<file path="src/rtl/eth_tx_frame.sv">
// rtl/eth_tx_frame.sv - 10BASE-T Manchester frame transmitter with NLP link pulses
// Defining ETH_TX_PAD_EN enables zero padding of short payloads up to MIN_LEN.
module eth_tx_frame #(
  parameter int ADDR_W         = 10,
  parameter int PREAMBLE_BYTES = 7,
  parameter int LINK_PERIOD    = 320000,
  parameter int TP_IDLE_TICKS  = 6,
  parameter int IPG_TICKS      = 193,
  parameter int MIN_LEN        = 60
) (
  input  logic              clk,
  input  logic              rst_n,
  input  logic              clk_en,
  input  logic              start,
  input  logic [ADDR_W:0]   frame_len,
  input  logic [ADDR_W-1:0] base_addr,
  output logic              tx_p,
  output logic              tx_n,
  output logic              tx_busy,
  output logic              done,
  output logic              bram_rd_en,
  output logic [ADDR_W-1:0] bram_rd_addr,
  input  logic [7:0]        bram_rd_data
);

  localparam int LEN_W   = ADDR_W + 1;
  localparam int LT_W    = (LINK_PERIOD > 1) ? $clog2(LINK_PERIOD) : 1;
  localparam int GAP_MAX = (IPG_TICKS > TP_IDLE_TICKS) ? IPG_TICKS : TP_IDLE_TICKS;
  localparam int GAP_W   = $clog2(GAP_MAX + 1);
  localparam logic [LEN_W-1:0] MAX_LEN = LEN_W'(1 << ADDR_W);

`ifdef ETH_TX_PAD_EN
  typedef enum logic [2:0] {
    S_LINK, S_PREAMBLE, S_SFD, S_DATA, S_PAD, S_FCS, S_TP_IDLE, S_IPG
  } state_t;
`else
  typedef enum logic [2:0] {
    S_LINK, S_PREAMBLE, S_SFD, S_DATA, S_FCS, S_TP_IDLE, S_IPG
  } state_t;
`endif

  state_t             state, state_n;
  logic [3:0]         tick_cnt;
  logic [LEN_W-1:0]   byte_idx, idx_inc, len;
  logic [7:0]         cur_byte, nxt_byte, fetched;
  logic               rd_q, rd_go, byte_end, len_ok;
  logic [31:0]        crc;
  logic [LT_W-1:0]    link_timer;
  logic [GAP_W-1:0]   gap_cnt;
  logic               cur_bit, half_val, line_p, line_n;

  function automatic logic [31:0] crc_step(input logic [31:0] c, input logic b);
    crc_step = {c[30:0], 1'b0} ^ ((c[31] ^ b) ? 32'h04C1_1DB7 : 32'h0);
  endfunction

  assign idx_inc  = byte_idx + LEN_W'(1);
  assign byte_end = clk_en && (tick_cnt == 4'd15);
  // Read data may arrive on the very clock of the byte boundary when clk_en is continuous.
  assign fetched  = rd_q ? bram_rd_data : nxt_byte;
  assign tx_busy  = (state != S_LINK);
  assign rd_go    = (tick_cnt == 4'd13) &&
                    (((state == S_SFD) && (len != '0)) || ((state == S_DATA) && (idx_inc < len)));

`ifdef ETH_TX_PAD_EN
  assign len_ok = 1'b1;
`else
  assign len_ok = (frame_len != '0);
`endif

  always_comb begin
    state_n = state;
    case (state)
      S_LINK:     if (clk_en && start && len_ok) state_n = S_PREAMBLE;
      S_PREAMBLE: if (byte_end && (byte_idx == LEN_W'(PREAMBLE_BYTES - 1))) state_n = S_SFD;
      S_SFD: if (byte_end) begin
`ifdef ETH_TX_PAD_EN
        state_n = (len != '0) ? S_DATA : S_PAD;
`else
        state_n = S_DATA;
`endif
      end
      S_DATA: if (byte_end && (idx_inc >= len)) begin
`ifdef ETH_TX_PAD_EN
        state_n = (idx_inc < LEN_W'(MIN_LEN)) ? S_PAD : S_FCS;
`else
        state_n = S_FCS;
`endif
      end
`ifdef ETH_TX_PAD_EN
      S_PAD:      if (byte_end && (idx_inc >= LEN_W'(MIN_LEN))) state_n = S_FCS;
`endif
      S_FCS:      if (byte_end && (byte_idx == LEN_W'(3))) state_n = S_TP_IDLE;
      S_TP_IDLE:  if (clk_en && (gap_cnt == GAP_W'(TP_IDLE_TICKS - 1))) state_n = S_IPG;
      S_IPG:      if (clk_en && (gap_cnt == GAP_W'(IPG_TICKS - 1))) state_n = S_LINK;
      default:    state_n = S_LINK;
    endcase
  end

  // Line value for the half-bit described by the current state; it reaches tx_p one tick later.
  always_comb begin
    cur_bit = cur_byte[tick_cnt[3:1]];
    if (state == S_FCS) cur_bit = ~crc[31];
    half_val = tick_cnt[0] ? cur_bit : ~cur_bit;
    line_p   = half_val;
    case (state)
      S_LINK:    line_p = (link_timer == '0);
      S_TP_IDLE: line_p = 1'b1;
      S_IPG:     line_p = 1'b0;
      default:   line_p = half_val;
    endcase
    line_n = ((state == S_LINK) || (state == S_IPG)) ? 1'b0 : ~line_p;
  end

  always_ff @(posedge clk or negedge rst_n) begin
    if (!rst_n) state <= S_LINK;
    else        state <= state_n;
  end

  always_ff @(posedge clk or negedge rst_n) begin
    if (!rst_n) begin
      tx_p         <= 1'b0;
      tx_n         <= 1'b0;
      done         <= 1'b0;
      bram_rd_en   <= 1'b0;
      bram_rd_addr <= '0;
      rd_q         <= 1'b0;
      nxt_byte     <= '0;
      cur_byte     <= '0;
      len          <= '0;
      byte_idx     <= '0;
      tick_cnt     <= '0;
      gap_cnt      <= '0;
      crc          <= '0;
      link_timer   <= '0;
    end else begin
      done       <= 1'b0;
      bram_rd_en <= 1'b0;
      rd_q       <= bram_rd_en;
      if (bram_rd_en) bram_rd_addr <= bram_rd_addr + ADDR_W'(1);
      if (rd_q) nxt_byte <= bram_rd_data;
      if (clk_en) begin
        link_timer <= (link_timer == LT_W'(LINK_PERIOD - 1)) ? '0 : link_timer + LT_W'(1);
        tx_p       <= line_p;
        tx_n       <= line_n;
        if (rd_go) bram_rd_en <= 1'b1;
        if ((state == S_LINK) || (state == S_TP_IDLE) || (state == S_IPG)) tick_cnt <= '0;
        else tick_cnt <= tick_cnt + 4'd1;
        case (state)
          S_LINK: if (state_n == S_PREAMBLE) begin
            len          <= (frame_len > MAX_LEN) ? MAX_LEN : frame_len;
            bram_rd_addr <= base_addr;
            crc          <= 32'hFFFF_FFFF;
            byte_idx     <= '0;
            cur_byte     <= 8'h55;
            gap_cnt      <= '0;
          end
          S_PREAMBLE: if (byte_end) begin
            if (state_n == S_SFD) begin
              byte_idx <= '0;
              cur_byte <= 8'hD5;
            end else begin
              byte_idx <= idx_inc;
            end
          end
          S_SFD: if (byte_end) begin
            byte_idx <= '0;
            cur_byte <= (state_n == S_DATA) ? fetched : 8'h00;
          end
          S_DATA: begin
            if (tick_cnt[0]) crc <= crc_step(crc, cur_bit);
            if (byte_end) begin
              byte_idx <= (state_n == S_FCS) ? '0 : idx_inc;
              cur_byte <= (state_n == S_DATA) ? fetched : 8'h00;
            end
          end
`ifdef ETH_TX_PAD_EN
          S_PAD: begin
            if (tick_cnt[0]) crc <= crc_step(crc, cur_bit);
            if (byte_end) byte_idx <= (state_n == S_FCS) ? '0 : idx_inc;
          end
`endif
          S_FCS: begin
            if (tick_cnt[0]) crc <= {crc[30:0], 1'b0};
            if (byte_end) byte_idx <= idx_inc;
          end
          S_TP_IDLE: gap_cnt <= (state_n == S_IPG) ? '0 : gap_cnt + GAP_W'(1);
          S_IPG: begin
            if (state_n == S_LINK) begin
              gap_cnt <= '0;
              done    <= 1'b1;
            end else begin
              gap_cnt <= gap_cnt + GAP_W'(1);
            end
          end
          default: ;
        endcase
      end
    end
  end

endmodule
</file>
<file path="config.mk">
export PLATFORM = ihp-sg13g2
export DESIGN_NAME = eth_tx_frame
export DESIGN_NICKNAME = d
export VERILOG_FILES = /design/src/rtl/eth_tx_frame.sv
export SDC_FILE = /design/constraint.sdc
export NUM_CORES = 1
export LEC_CHECK = 0
export ABC_AREA = 1
export ABC_CLOCK_PERIOD_IN_PS = 2100
export BUFFER_PORTS_ARGS = -buffer_cell sg13g2_buf_2
export CAP_MARGIN = 20
export CORE_MARGIN = 20
export CORE_UTILIZATION = 60
export CTS_CLUSTER_SIZE = 5
export DETAILED_ROUTE_END_ITERATION = 12
export PLACE_DENSITY = 0.87
export SLEW_MARGIN = 40
export SYNTH_ARGS = -nofsm -noshare
export SYNTH_HDL_FRONTEND = slang
export SYNTH_SLANG_ARGS = --single-unit
</file>
<file path="constraint.sdc">
create_clock -name clk -period 2.1 [get_ports clk]
set_input_delay 0.42 -clock clk [delete_from_list [all_inputs] [get_ports clk]]
set_output_delay 0.42 -clock clk [all_outputs]
set_load 0.05 [all_outputs]
</file>
======== Word level (Yosys, flattened, before mapping) ========
Cells that the tools add are included.
cells by class
  bitwise logic cells ..................... 5
  magnitude comparators ................... 4
  add/subtract/negate cells ............... 5
  reduce and logical (&&, ||, !) cells .... 31
  equality and inequality tests ........... 27
  mux-type cells .......................... 50
operators with widths
  operator                                        number
  two-way mux 32 bit                              3
  case mux 32 bit (3 select lines)                1
  two-way mux 11 bit                              8
  two-way mux 8 bit                               9
  case mux 11 bit (5 select lines)                1
  case mux 8 bit (3 select lines)                 2
  two-way mux 10 bit                              4
  XOR 32 x 27 -> 32 bit                           1
  two-way mux 27 bit                              1
  nonzero test 11 bit                             2
  two-way mux 3 bit                               7
  case mux 3 bit (7 select lines)                 1
  adder 19 x 1 -> 19 bit, second input constant   1
  == test 19 bit, second input constant           1
  zero test 19 bit                                1
  two-way mux 19 bit                              1
  == test 3 bit, second input constant            5
  inequality test 2 bit, second input constant    7
  == test 3 x 2 -> 1 bit, second input constant   4
  nonzero test 3 bit                              4
  adder 11 x 1 -> 11 bit, second input constant   1
  == test 11 x 2 -> 1 bit, second input constant  1
  == test 11 x 3 -> 1 bit, second input constant  1
  greater-or-equal comparator 11 bit              1
  26 further kinds                                54
word-level totals
  output and inout port bits .............. 15
  input port bits ......................... 33
  register bits after elaboration ......... 119

======== Longest topological paths before layout ========
Gate-level depths: netlist of the first run.
  depth in word-level cells ............... 9
  gate-level depth with buffers ........... 21
  mapped depth without buffers ............ 19

======== Least setup slack after synthesis of the first run ========
Ideal clock, no wire load.
  path type ............................... input to register
  from .................................... in clk_en
  to ...................................... reg cur_byte[0]
  data arrival time ....................... 1.604 ns
  library setup time ...................... 0.126 ns
  cell stages on the path ................. 14
  slack ................................... 0.370 ns
  cells stage by stage .................... buf_4 nand2_1 nor2_1 nand2_1 nor2_2 inv_1 nor4_1 nor2b_1 inv_1 nand2_1 nor2_2 inv_2 nor2_1 a21oi_1
between the ends
  cells in the longest elaborated chain, start to end .. 8
  elaborated cells on any way between the ends .. 27
  those cells by class .................... eq/ne: 7; mux: 11; reduce/logical: 9
ends and longest elaborated chain
  element                               line      text
  from (decl)                           13        input logic clk_en,
  logical AND 1 bit (on tied branches)  57, 73
  logical AND 1 bit (on tied branches)  --
  two-way mux 3 bit (on tied branches)  --
  case mux 3 bit (7 select lines)       72        case (state)
  == test 3 x 2 -> 1 bit                167, 173
  two-way mux 8 bit                     167, 173
  two-way mux 8 bit                     165, 171
  case mux 8 bit (3 select lines)       148       case (state)
  to (signal assigned)                  167       cur_byte <= (state_n == S_DATA) ? fetched : 8'h00;
  to (signal assigned)                  173       cur_byte <= (state_n == S_DATA) ? fetched : 8'h00;
  to (decl)                             45        logic [7:0] cur_byte, nxt_byte, fetched;
Parallel ways exist; a longest one is shown, timed or not. The select of a mux whose other input is x is not followed.
A chain may end at the register's enable or synchronous reset.

======== Final worst setup path of the first run ========
  from .................................... reg byte_idx[0]
  to ...................................... reg byte_idx[3]
between the ends
  cells in the longest elaborated chain, start to end .. 9
  elaborated cells on any way between the ends .. 22
  those cells by class .................... add/sub: 1; order compare: 1; eq/ne: 6; mux: 10; reduce/logical: 4
ends and longest elaborated chain
  element                                                  line      text
  from (decl)                                              44        logic [LEN_W-1:0] byte_idx, idx_inc, len;
  from (signal assigned)                                   162       byte_idx <= idx_inc;
  from (signal assigned)                                   172       byte_idx <= (state_n == S_FCS) ? '0 : idx_inc;
  from (signal assigned)                                   184       if (byte_end) byte_idx <= idx_inc;
  adder 11 x 1 -> 11 bit                                   56        assign idx_inc = byte_idx + LEN_W'(1);
  greater-or-equal comparator 11 bit                       82        S_DATA: if (byte_end && (idx_inc >= len)) begin
  logical AND 1 bit                                        82
  two-way mux 3 bit                                        82
  case mux 3 bit (7 select lines)                          72
  == test 3 bit or == test 3 x 2 -> 1 bit (tied branches)  172, 158
  two-way mux 11 bit (on tied branches)                    172, 158
  two-way mux 11 bit (on tied branches)                    171, 157
  case mux 11 bit (5 select lines)                         148
Parallel ways exist; a longest one is shown, timed or not. The select of a mux whose other input is x is not followed.

==> flow_metrics.py, run 1 <==
metrics = {
    "detailed_routing": {
        "first_iter_violations": 347,
        "drc": 0,
        "ant_nets": 0,
        "routedWlPerCell_um": 23.05,
        "num_vias": 5255,
        "totalWireLength_mm": 19.60,
        "first_pass_iters": 4,
        "avgViaCountPerCell": 6.182,
    },
    "min_path": {
        "min_to": "bram_rd_addr[8]$_DFF_PN0_",
        "min_path_cells": 3,
        "hold_class": "in -> reg",
        "worstHoldStart": "base_addr[8]",
    },
    "global_routing": {
        "grt_pass1_vias": 5169,
        "antenna_found_initial": 0,
        "gr-total-overflow": 0,
        "grt_pass1_wl_mm": 31.61,
        "grt_max_degree": 17,
        "gr-usage-all-layers_pct": 8.712,
    },
    "timing": {
        "fin_tns_setup_ns": 0,
        "fmax_mhz": 503.9,
        "setup_viol": 0,
        "maxSlewHeadroom_pct": 85.14,
        "worst_slew_pin_slew_ns": 0.3725,
        "post-route-period-util_pct": 94.49,
        "finalCriticalPeriod_ns": 1.984,
        "clock_skew_ns": 0.008728,
        "drv_fanout": 1,
        "hold_viol_final": 0,
        "slew_violations": 0,
    },
    "clocking": {
        "cts_tree": "built",
        "clock-sinks": 119,
        "clock_path_buffers": 3,
        "holdBufCountCts": 0,
        "clkTransAtPathRegs_ns": 0.04,
        "clk_latency_ns": 0.42,
        "clockRootBuffer": "buf_4",
        "h-tree-depth": 5,
        "numCtsBuffers": 49,
    },
    "yosys": {
        "yosysMostFrequentCell": "dfrbpq_1",
        "ys_ff_latch": 119,
        "yosysTopAreaCell": "dfrbpq_1",
        "yosys_warnings": 1,
        "synth_top_area_share_pct": 53.62,
        "ys_seq_area_share_pct": 53.62,
        "synth_area_leaders": "dfrbpq_1, nand2_1, inv_1",
        "synthFlopType": "dfrbpq_1",
        "synthTopCellsByCount": "dfrbpq_1, inv_1, nand2_1",
        "synthesis.nets": 743,
        "syn_area_um2": 10870,
        "avgSynthCellArea_um2": 15.32,
        "synth.distinct_cells": 33,
        "synthCells": 710,
    },
    "finish": {
        "final_nets": 876,
        "drive_above_1_share_pct": 17.06,
        "diodes": 0,
        "area_growth_syn_to_layout_pct": 14.23,
    },
    "floorplan": {
        "taps": 0,
        "io_pins": 48,
        "dieHeight_um": 174.6,
        "rows": 34,
        "chipWidth_um": 174.6,
        "dieArea_um2": 30490,
        "coreArea_um2": 17270,
        "initial_core_util_pct": 62.95,
    },
    "setup_path": {
        "r2r_cells": 18,
        "crit_required_ns": 2.40,
        "arrival_ns": 2.28,
        "r2r_end": "byte_idx[3]$_DFFE_PN0P_",
        "startpoint_type": "flop",
        "ff2ff_setup_slack_ns": 0.12,
        "critPathKind": "reg -> reg",
        "endpoint_kind": "flop",
        "worstPathMaxFanout": 8,
        "reg2reg_from": "byte_idx[0]$_DFFE_PN0P_",
    },
    "place": {
        "portBuffers": 47,
        "dpl.hpwl_mm": 14.37,
        "gp_congestion": 0.5325,
    },
    "status": {
        "failed_checks": "max-fanout violations",
        "outcome": "complete, but fails checks",
    },
    "flow_run": {
        "maxCapViolations": 0,
    },
    "power": {
        "cellLeakagePower_uw": 0.3834,
        "ir_drop_uv": 10420,
        "power_uw": 5302,
        "power_density_nw_per_um2": 426.8,
    },
}
-- critical path, stage by stage, from the launching register on --
cell and delay, ns:
dfrbpq_2 0.23, nand3_1 0.17, nor2_2 0.14, buf_1 0.11, xnor2_1 0.15, nor2_1 0.07, a21oi_1 0.08, nand2_1 0.08
nand2_1 0.05, nand2_1 0.05, nand2_1 0.04, nand2_1 0.06, nand2_2 0.05, nand3_1 0.14, nand2_2 0.08, nand3_1 0.12
buf_4 0.13, nand3_1 0.05, nand2_1 0.05
-- how the worst max path moves through the flow --
stage                         endpoint               startpoint  cells past startpoint
2_1_floorplan  cur_byte[0]$_DFFE_PN0P_                   clk_en                     14
3_3_place_gp   cur_byte[3]$_DFFE_PN0P_                   clk_en                     11
3_5_place_dp   cur_byte[1]$_DFFE_PN0P_                   clk_en                     11
4_1_cts        byte_idx[3]$_DFFE_PN0P_  byte_idx[0]$_DFFE_PN0P_                     18
5_1_grt        byte_idx[2]$_DFFE_PN0P_  byte_idx[2]$_DFFE_PN0P_                     18
6_report       byte_idx[3]$_DFFE_PN0P_  byte_idx[0]$_DFFE_PN0P_                     18
-- layout make-up --
class	instances	area, um^2
fillers	774	4852
inverters	118	655.0
clock inverters	9	48.99
clock buffers	49	856.4
repair buffers	104	881.8
multi-input cells	451	4146
flip-flops and latches	119	5833
-- cells by family (layout without fill, tap and decap cells) --
logic type / Yosys count / count (layout) / share of synthesized area, %
AO/OA/AOI/OAI: 115 / 115 / 10.37
XOR/XNOR: 15 / 15 / 2.003
buffers and inverters: 140 / 280 / 8.327
flip-flops: 119 / 119 / 53.62
multiplexers: 9 / 9 / 1.569
AND/OR/NAND/NOR: 312 / 312 / 24.11
-- cells in the final DEF, fill, tap and decap left out, types with 4 or more instances in the layout --
master,Yosys,layout
a21oi_1,30,30
o21ai_1,46,46
mux2_2,4,4
a22oi_1,33,33
nor2_1,76,75
nor3_1,26,26
a21o_1,4,4
nand4_1,7,7
inv_2,4,4
nand3_1,44,44
inv_1,113,122
mux2_1,5,5
nand2_1,105,104
buf_4,5,36
xor2_1,4,4
dfrbpq_1,119,117
nand2_2,15,16
xnor2_1,11,11
nor4_1,10,10
buf_1,15,51
nor2_2,9,10
buf_2,0,49
buf_8,1,17
nor2b_1,6,6
-- sequential cells by signal (all words and copies together) (netlist names) --
signal	cells
done	1
tick_cnt	4
len	11
nxt_byte	8
byte_idx	11
link_timer	19
tx_p	1
cur_byte	8
state	3
rd_q	1
bram_rd_addr	10
bram_rd_en	1
tx_n	1
gap_cnt	8
crc	32
-- routing by layer --
layer / GRT usage, % / vias to the layer above / wire length (um)
Metal3: 12.48 / 198 / 8007
Metal1: - / 2681 / -
Metal2: 23.46 / 2374 / 10430
Metal5: 0 / - / 3
Metal4: 0.2507 / 2 / 1152
-- per-stage QoR --
stage / instance area [um^2] / hold WS, ns / utilization (%) / setup slack, ns / cells
floorplan: 10870 / 0.2565 / - / 0.3704 / 710
global placement: 11420 / 0.2619 / 66.13 / 0.07780 / 784
detailed placement: 11420 / 0.2670 / 66.13 / -0.07107 / 784
CTS: 12330 / 0.1503 / 71.38 / 0.02426 / 842
global route: 12420 / 0.1341 / 71.91 / -0.05496 / 850
finish: 12420 / 0.1677 / 71.91 / 0.1156 / 850
-- power by group --
part	internal, uW	switching, uW	total [uW]
logic	127	178	305
clock network	1140	667	1810
registers	3110	78.5	3190
-- what timing repair did --
item / 4_1_cts / 5_1_grt
endpoints found under the setup margin: 0 / 20
setup buffers: 0 / 8
gates resized for setup: 0 / 6
No activity file was read; power rests on OpenSTA's default activity.
==> run 2: changes to the inputs <==
ABC_CLOCK_PERIOD_IN_PS = 1900   (was 2100)
CORE_UTILIZATION = 61   (was 60)
CTS_BUF_LIST = sg13g2_buf_4 sg13g2_buf_8   (was unset)
GPL_TIMING_DRIVEN = 0   (was unset)
PLACE_DENSITY = 0.89   (was 0.87)
clock period = 1.9 ns   (was 2.1 ns; I/O delays follow)
==> flow_metrics.py, run 2 (synthesis gave the netlist of run 1 again) <==
metrics = {
    "timing": {
        "finalCriticalPeriod_ns": 1.992,
        "grt_setup_unrepaired": "true",
        "maxSlewHeadroom_pct": 83.36,
        "drv_fanout": 1,
        "post-route-period-util_pct": 104.9,
        "slew_violations": 0,
        "hold_viol_final": 0,
        "fin_tns_setup_ns": -1.440,
        "worst_slew_pin_slew_ns": 0.4171,
        "setup_ws_ns": -0.09241,
        "setup_viol": 20,
        "clock_skew_ns": 0.01656,
        "fmax_mhz": 501.9,
    },
    "setup_path": {
        "critPathSlowestCell": "dfrbpq_2",
        "worstPathMaxFanout": 8,
        "path_cells": "nand3_1 -> nor2_2 -> nand3_1 -> nand2_1 -> nand2_2 -> inv_1 -> nor2_1 -> a21oi_1 -> nand2_2 -> nand2_2 -> nand2_2 -> nand2_2 -> nand3_1 -> nand2_2 -> nand3_1 -> buf_4 -> buf_8 -> nand2_2 -> o21ai_1",
        "endpoint_kind": "flop",
        "ff2ff_setup_slack_ns": -0.09,
        "reg2reg_from": "byte_idx[0]$_DFFE_PN0P_",
        "crit_required_ns": 2.20,
        "r2r_end": "byte_idx[5]$_DFFE_PN0P_",
        "r2r_cells": 19,
        "startpoint_type": "flop",
        "critPathMaxStageDelay_ns": 0.22,
        "crit_top_cell": "nand2_2",
        "critPathKind": "reg -> reg",
        "arrival_ns": 2.30,
    },
    "detailed_routing": {
        "first_iter_violations": 410,
        "num_vias": 5922,
        "first_pass_iters": 4,
        "avgViaCountPerCell": 6.515,
        "totalWireLength_mm": 23.74,
        "drc": 0,
        "routedWlPerCell_um": 26.12,
        "ant_nets": 0,
    },
    "clocking": {
        "clock_path_buffers": 3,
        "h-tree-depth": 5,
        "holdBufCountCts": 0,
        "cts_tree": "built",
        "numCtsBuffers": 49,
        "clkTransAtPathRegs_ns": 0.04,
        "clock-sinks": 119,
        "clockRootBuffer": "buf_4",
        "clk_latency_ns": 0.44,
    },
    "power": {
        "power_density_nw_per_um2": 456.7,
        "internal-power_uw": 4857,
        "p_comb_share_pct": 6.5,
        "ir_drop_uv": 6057,
        "power.switching_uw": 1090,
        "seqPwrFrac_pct": 59.5,
        "cellLeakagePower_uw": 0.3530,
        "pwr-share-clk_pct": 34.1,
        "swShare_pct": 18.33,
    },
    "finish": {
        "drive_above_1_share_pct": 20.46,
        "diodes": 0,
        "area_growth_syn_to_layout_pct": 19.79,
        "final_cell_mix": "inv_1, dfrbpq_1, buf_1",
        "largest_reg_flops": 32,
        "final_common_cell": "inv_1",
        "top_regs": "crc x32, link_timer x19",
        "regMostFlops": "crc",
        "final_nets": 935,
    },
    "place": {
        "place_ws_ns": -0.5153,
        "portBuffers": 47,
        "dpl.hpwl_mm": 15.48,
        "gp_congestion": 0.5426,
    },
    "floorplan": {
        "dieHeight_um": 173.5,
        "coreArea_um2": 17090,
        "chipWidth_um": 173.5,
        "dieArea_um2": 30110,
        "rows": 34,
        "taps": 0,
        "initial_core_util_pct": 63.63,
        "io_pins": 48,
    },
    "global_routing": {
        "antenna_found_initial": 0,
        "grt_max_degree": 17,
        "gr-total-overflow": 0,
        "gr-usage-all-layers_pct": 9.779,
        "grt_pass1_wl_mm": 34.82,
        "grt_pass1_vias": 5540,
    },
    "status": {
        "failed_checks": "max-fanout violations, negative setup slack",
        "outcome": "complete, but fails checks",
    },
    "min_path": {
        "hold_class": "in -> reg",
        "min_path_cells": 3,
        "min_to": "len[4]$_DFFE_PN0P_",
        "worstHoldStart": "frame_len[4]",
    },
    "flow_run": {
        "maxCapViolations": 0,
    },
}
==> run 2: cell count changes in the layout (fill, tap and decap cells not counted), sizes merged <==
cell  change
buf      +59
==> run 2: area by class of cell <==
cell class,instances,area [um^2]
sequential,119,5841
multi-input combinational,451,4257
fill,661,4062
timing repair buffer,143,1183
clock buffer,49,856.4
inverter,118,658.6
buffer,20,181.4
clock inverter,9,48.99
==> run 2: metrics by stage <==
stage | total power (uW) | instance area (um^2) | utilization [%] | hold WS (ns) | std cells
after global routing | 6133 | 13030 | 76.23 | 0.1023 | 909
after global placement | 3852 | 11300 | 66.13 | 0.2678 | 757
after detailed placement | 3898 | 11580 | 67.79 | 0.2699 | 796
after CTS | 5890 | 12640 | 74.00 | 0.1148 | 869
final | 5948 | 13030 | 76.23 | 0.1247 | 909
after floorplan | 3747 | 10870 | - | 0.2565 | 710
==> run 2: how the worst max path moves through the flow <==
stage	from	endpoint	slack, ns	depth (start not counted)
after CTS	state[2]$_DFF_PN0_	byte_idx[7]$_DFFE_PN0P_	-0.009	15
after global placement	clk_en	cur_byte[0]$_DFFE_PN0P_	-0.20	15
after detailed placement	clk_en	cur_byte[2]$_DFFE_PN0P_	-0.52	17
after floorplan	clk_en	cur_byte[0]$_DFFE_PN0P_	0.21	14
after global routing	byte_idx[0]$_DFFE_PN0P_	byte_idx[4]$_DFFE_PN0P_	-0.21	19
final	byte_idx[0]$_DFFE_PN0P_	byte_idx[5]$_DFFE_PN0P_	-0.09	19
==> run 2: power groups by stage <==
| stage | sequential (uW) | clock (uW) | combinational, uW |
|---|---|---|---|
| final | 3540 | 2030 | 385 |
| after global routing | 3550 | 2160 | 425 |
| after CTS | 3530 | 2010 | 352 |
| after detailed placement | 3560 | 0 | 343 |
| after global placement | 3550 | 0 | 303 |
| after floorplan | 3530 | 0 | 213 |
==> run 2: critical path, delay by kind of cell (launching register included) <==
| family | cells | cell delay (ns) |
|---|---|---|
| flops | 1 | 0.22 |
| buf+inv | 3 | 0.28 |
| simple gates | 14 | 1.20 |
| compound gates | 2 | 0.16 |
==> run 2: repair_timing <==
item	CTS	global route
hold endpoints to repair	0	0
resized for setup	12	38
setup buffers	15	46
pin swaps	7	24
endpoints found under the setup margin	40	55
==> run 2: layer usage <==
layer | wire length [um] | GRT usage [%] | up-vias
Metal5 | 50 | 0 | -
Metal4 | 2546 | 0.4477 | 6
Metal3 | 9059 | 13.64 | 401
Metal2 | 12080 | 26.65 | 2709
Metal1 | - | - | 2806
==> run 3: changes to the inputs <==
CTS_BUF_LIST = sg13g2_buf_4   (was sg13g2_buf_4 sg13g2_buf_8)
==> flow_metrics.py, run 3 (synthesis gave the netlist of run 1 again) <==
metrics = {
    "status": {
        "outcome": "complete, but fails checks",
        "failed_checks": "max-fanout violations, negative setup slack",
    },
    "clocking": {
        "h-tree-depth": 5,
        "numCtsBuffers": 49,
        "cts_tree": "built",
        "clock-sinks": 119,
        "clockRootBuffer": "buf_4",
        "clk_latency_ns": 0.38,
        "clock_path_buffers": 3,
        "clkTransAtPathRegs_ns": 0.04,
        "holdBufCountCts": 0,
    },
    "timing": {
        "slew_violations": 0,
        "post-route-period-util_pct": 103.8,
        "setup_ws_ns": -0.07232,
        "clock_skew_ns": 0.009380,
        "drv_fanout": 1,
        "worst_slew_pin_slew_ns": 0.4285,
        "setup_viol": 21,
        "hold_viol_final": 0,
        "maxSlewHeadroom_pct": 82.91,
        "finalCriticalPeriod_ns": 1.972,
        "fmax_mhz": 507.0,
        "grt_setup_unrepaired": "true",
    },
    "global_routing": {
        "grt_pass1_vias": 5555,
        "antenna_found_initial": 0,
        "grt_max_degree": 17,
        "gr-usage-all-layers_pct": 9.827,
        "gr-total-overflow": 0,
        "grt_pass1_wl_mm": 35.23,
    },
    "detailed_routing": {
        "routedWlPerCell_um": 25.77,
        "route.top_layer_used": "Metal5",
        "first_iter_violations": 340,
        "ant_nets": 0,
        "totalWireLength_mm": 23.55,
        "first_pass_iters": 4,
        "drc": 0,
        "wl_metal2_mm": 12.26,
        "wl_metal4_mm": 2.182,
        "num_vias": 5887,
        "avgViaCountPerCell": 6.441,
        "wl_metal3_mm": 9.068,
    },
    "finish": {
        "final_common_cell": "inv_1",
        "top_regs": "crc x32, link_timer x19",
        "diodes": 0,
        "final_cell_mix": "inv_1, dfrbpq_1, buf_1",
        "final_cell_area_um2": 12890,
        "regMostFlops": "crc",
        "largest_reg_flops": 32,
        "drive_above_1_share_pct": 20.24,
        "area_growth_syn_to_layout_pct": 18.57,
        "final_nets": 940,
    },
    "setup_path": {
        "startpoint_type": "flop",
        "cp_top_family": "simple AND/OR/NAND/NOR gates",
        "critPathSlowestCell": "dfrbpq_1",
        "worstPathMaxFanout": 6,
        "endpoint_kind": "flop",
        "crit_required_ns": 2.15,
        "critPathKind": "reg -> reg",
        "arrival_ns": 2.22,
        "critPathMaxStageDelay_ns": 0.17,
        "crit_top_cell": "nand2_2",
        "path_buf_inv": 5,
        "path_cells": "buf_4 -> nor2_1 -> inv_1 -> nor2_2 -> and3_1 -> nand2_2 -> inv_4 -> o21ai_1 -> buf_2 -> nor2_2 -> nand2_2 -> nor2b_2 -> nand2_2 -> nor2b_2 -> nand2_2 -> inv_1 -> nor2_1 -> nor3_2",
    },
    "floorplan": {
        "chipWidth_um": 173.5,
        "io_pins": 48,
        "dieHeight_um": 173.5,
        "taps": 0,
        "dieArea_um2": 30110,
        "rows": 34,
        "initial_core_util_pct": 63.63,
        "coreArea_um2": 17090,
    },
    "power": {
        "power_uw": 5570,
        "power_density_nw_per_um2": 432.1,
        "cellLeakagePower_uw": 0.3557,
        "ir_drop_uv": 7343,
    },
    "place": {
        "portBuffers": 47,
        "dpl.hpwl_mm": 15.48,
        "gp_congestion": 0.5426,
        "placed_area_um2": 11580,
    },
    "min_path": {
        "hold_class": "in -> reg",
    },
    "flow_run": {
        "maxCapViolations": 0,
    },
}
## run 3: cell count changes in the layout (fill, tap and decap cells not counted), moves of 5 or more
cell	delta
buf_4	+15
buf_1	+5
buf_8	-17
nand2_1	+6
nand2_2	-6
## run 3: worst paths after layout
| path | start | endpoint | slack, ns | cells past startpoint |
|---|---|---|---|---|
| max | state[2]$_DFF_PN0_ | gap_cnt[7]$_DFFE_PN0P_ | -0.07 | 18 |
| min | base_addr[8] | bram_rd_addr[8]$_DFF_PN0_ | 0.17 | 3 |
| max reg2reg | state[2]$_DFF_PN0_ | gap_cnt[7]$_DFFE_PN0P_ | -0.07 | 18 |
| min reg2reg | link_timer[0]$_DFFE_PN0P_ | link_timer[0]$_DFFE_PN0P_ | 0.28 | 1 |
| max in group asynchronous | rst_n | crc[28]$_DFFE_PN0P_ | 0.98 | 4 |
| min in group asynchronous | rst_n | crc[29]$_DFFE_PN0P_ | 0.37 | 2 |
## run 3: final cells by class
type	count	area, um^2
fillers	670	4195
clock buffers	49	711.2
plain buffers	19	166.9
repair buffers	149	1214
flip-flops and latches	119	5841
clock inverters	9	48.99
inverters	118	660.4
multi-input cells	451	4251
## run 3: power breakdown
group / switching [uW] / total (uW) / internal, uW
logic: 228 / 378 / 150
registers: 95.4 / 3540 / 3440
clock network: 703 / 1660 / 952
## run 3: worst reg2reg max path: stages, from the launching register on
cell      delay (ns)
dfrbpq_1        0.17
buf_4           0.09
nor2_1          0.06
inv_1           0.07
nor2_2          0.12
and3_1          0.17
nand2_2         0.10
inv_4           0.05
o21ai_1         0.13
buf_2           0.13
nor2_2          0.13
nand2_2         0.10
nor2b_2         0.09
nand2_2         0.08
nor2b_2         0.09
nand2_2         0.07
inv_1           0.06
nor2_1          0.06
nor3_2          0.06
## run 3: routing by layer
metal,GRT usage [%],vias up
Metal5,0,-
Metal4,0.4477,6
Metal3,13.59,377
Metal2,26.95,2695
Metal1,-,2809
## run 3: repair_timing
item,CTS,global route
cloned,0,0
setup buffers,25,41
pin swaps,11,20
resized for setup,18,30
setup endpoints to repair,42,53
## run 3: metrics by stage
stage / util [%] / setup TNS [ns] / hold WS [ns] / worst slack (ns) / instances
after floorplan: - / 0 / 0.2565 / 0.2104 / 710
after global placement: 66.13 / -13.49 / 0.2678 / -0.2030 / 757
after detailed placement: 67.79 / -12.19 / 0.2699 / -0.5153 / 796
after CTS: 73.71 / -0.02049 / 0.1691 / -0.02049 / 879
after global routing: 75.45 / -4.196 / 0.1541 / -0.2163 / 914
final: 75.45 / -0.5552 / 0.1745 / -0.07232 / 914
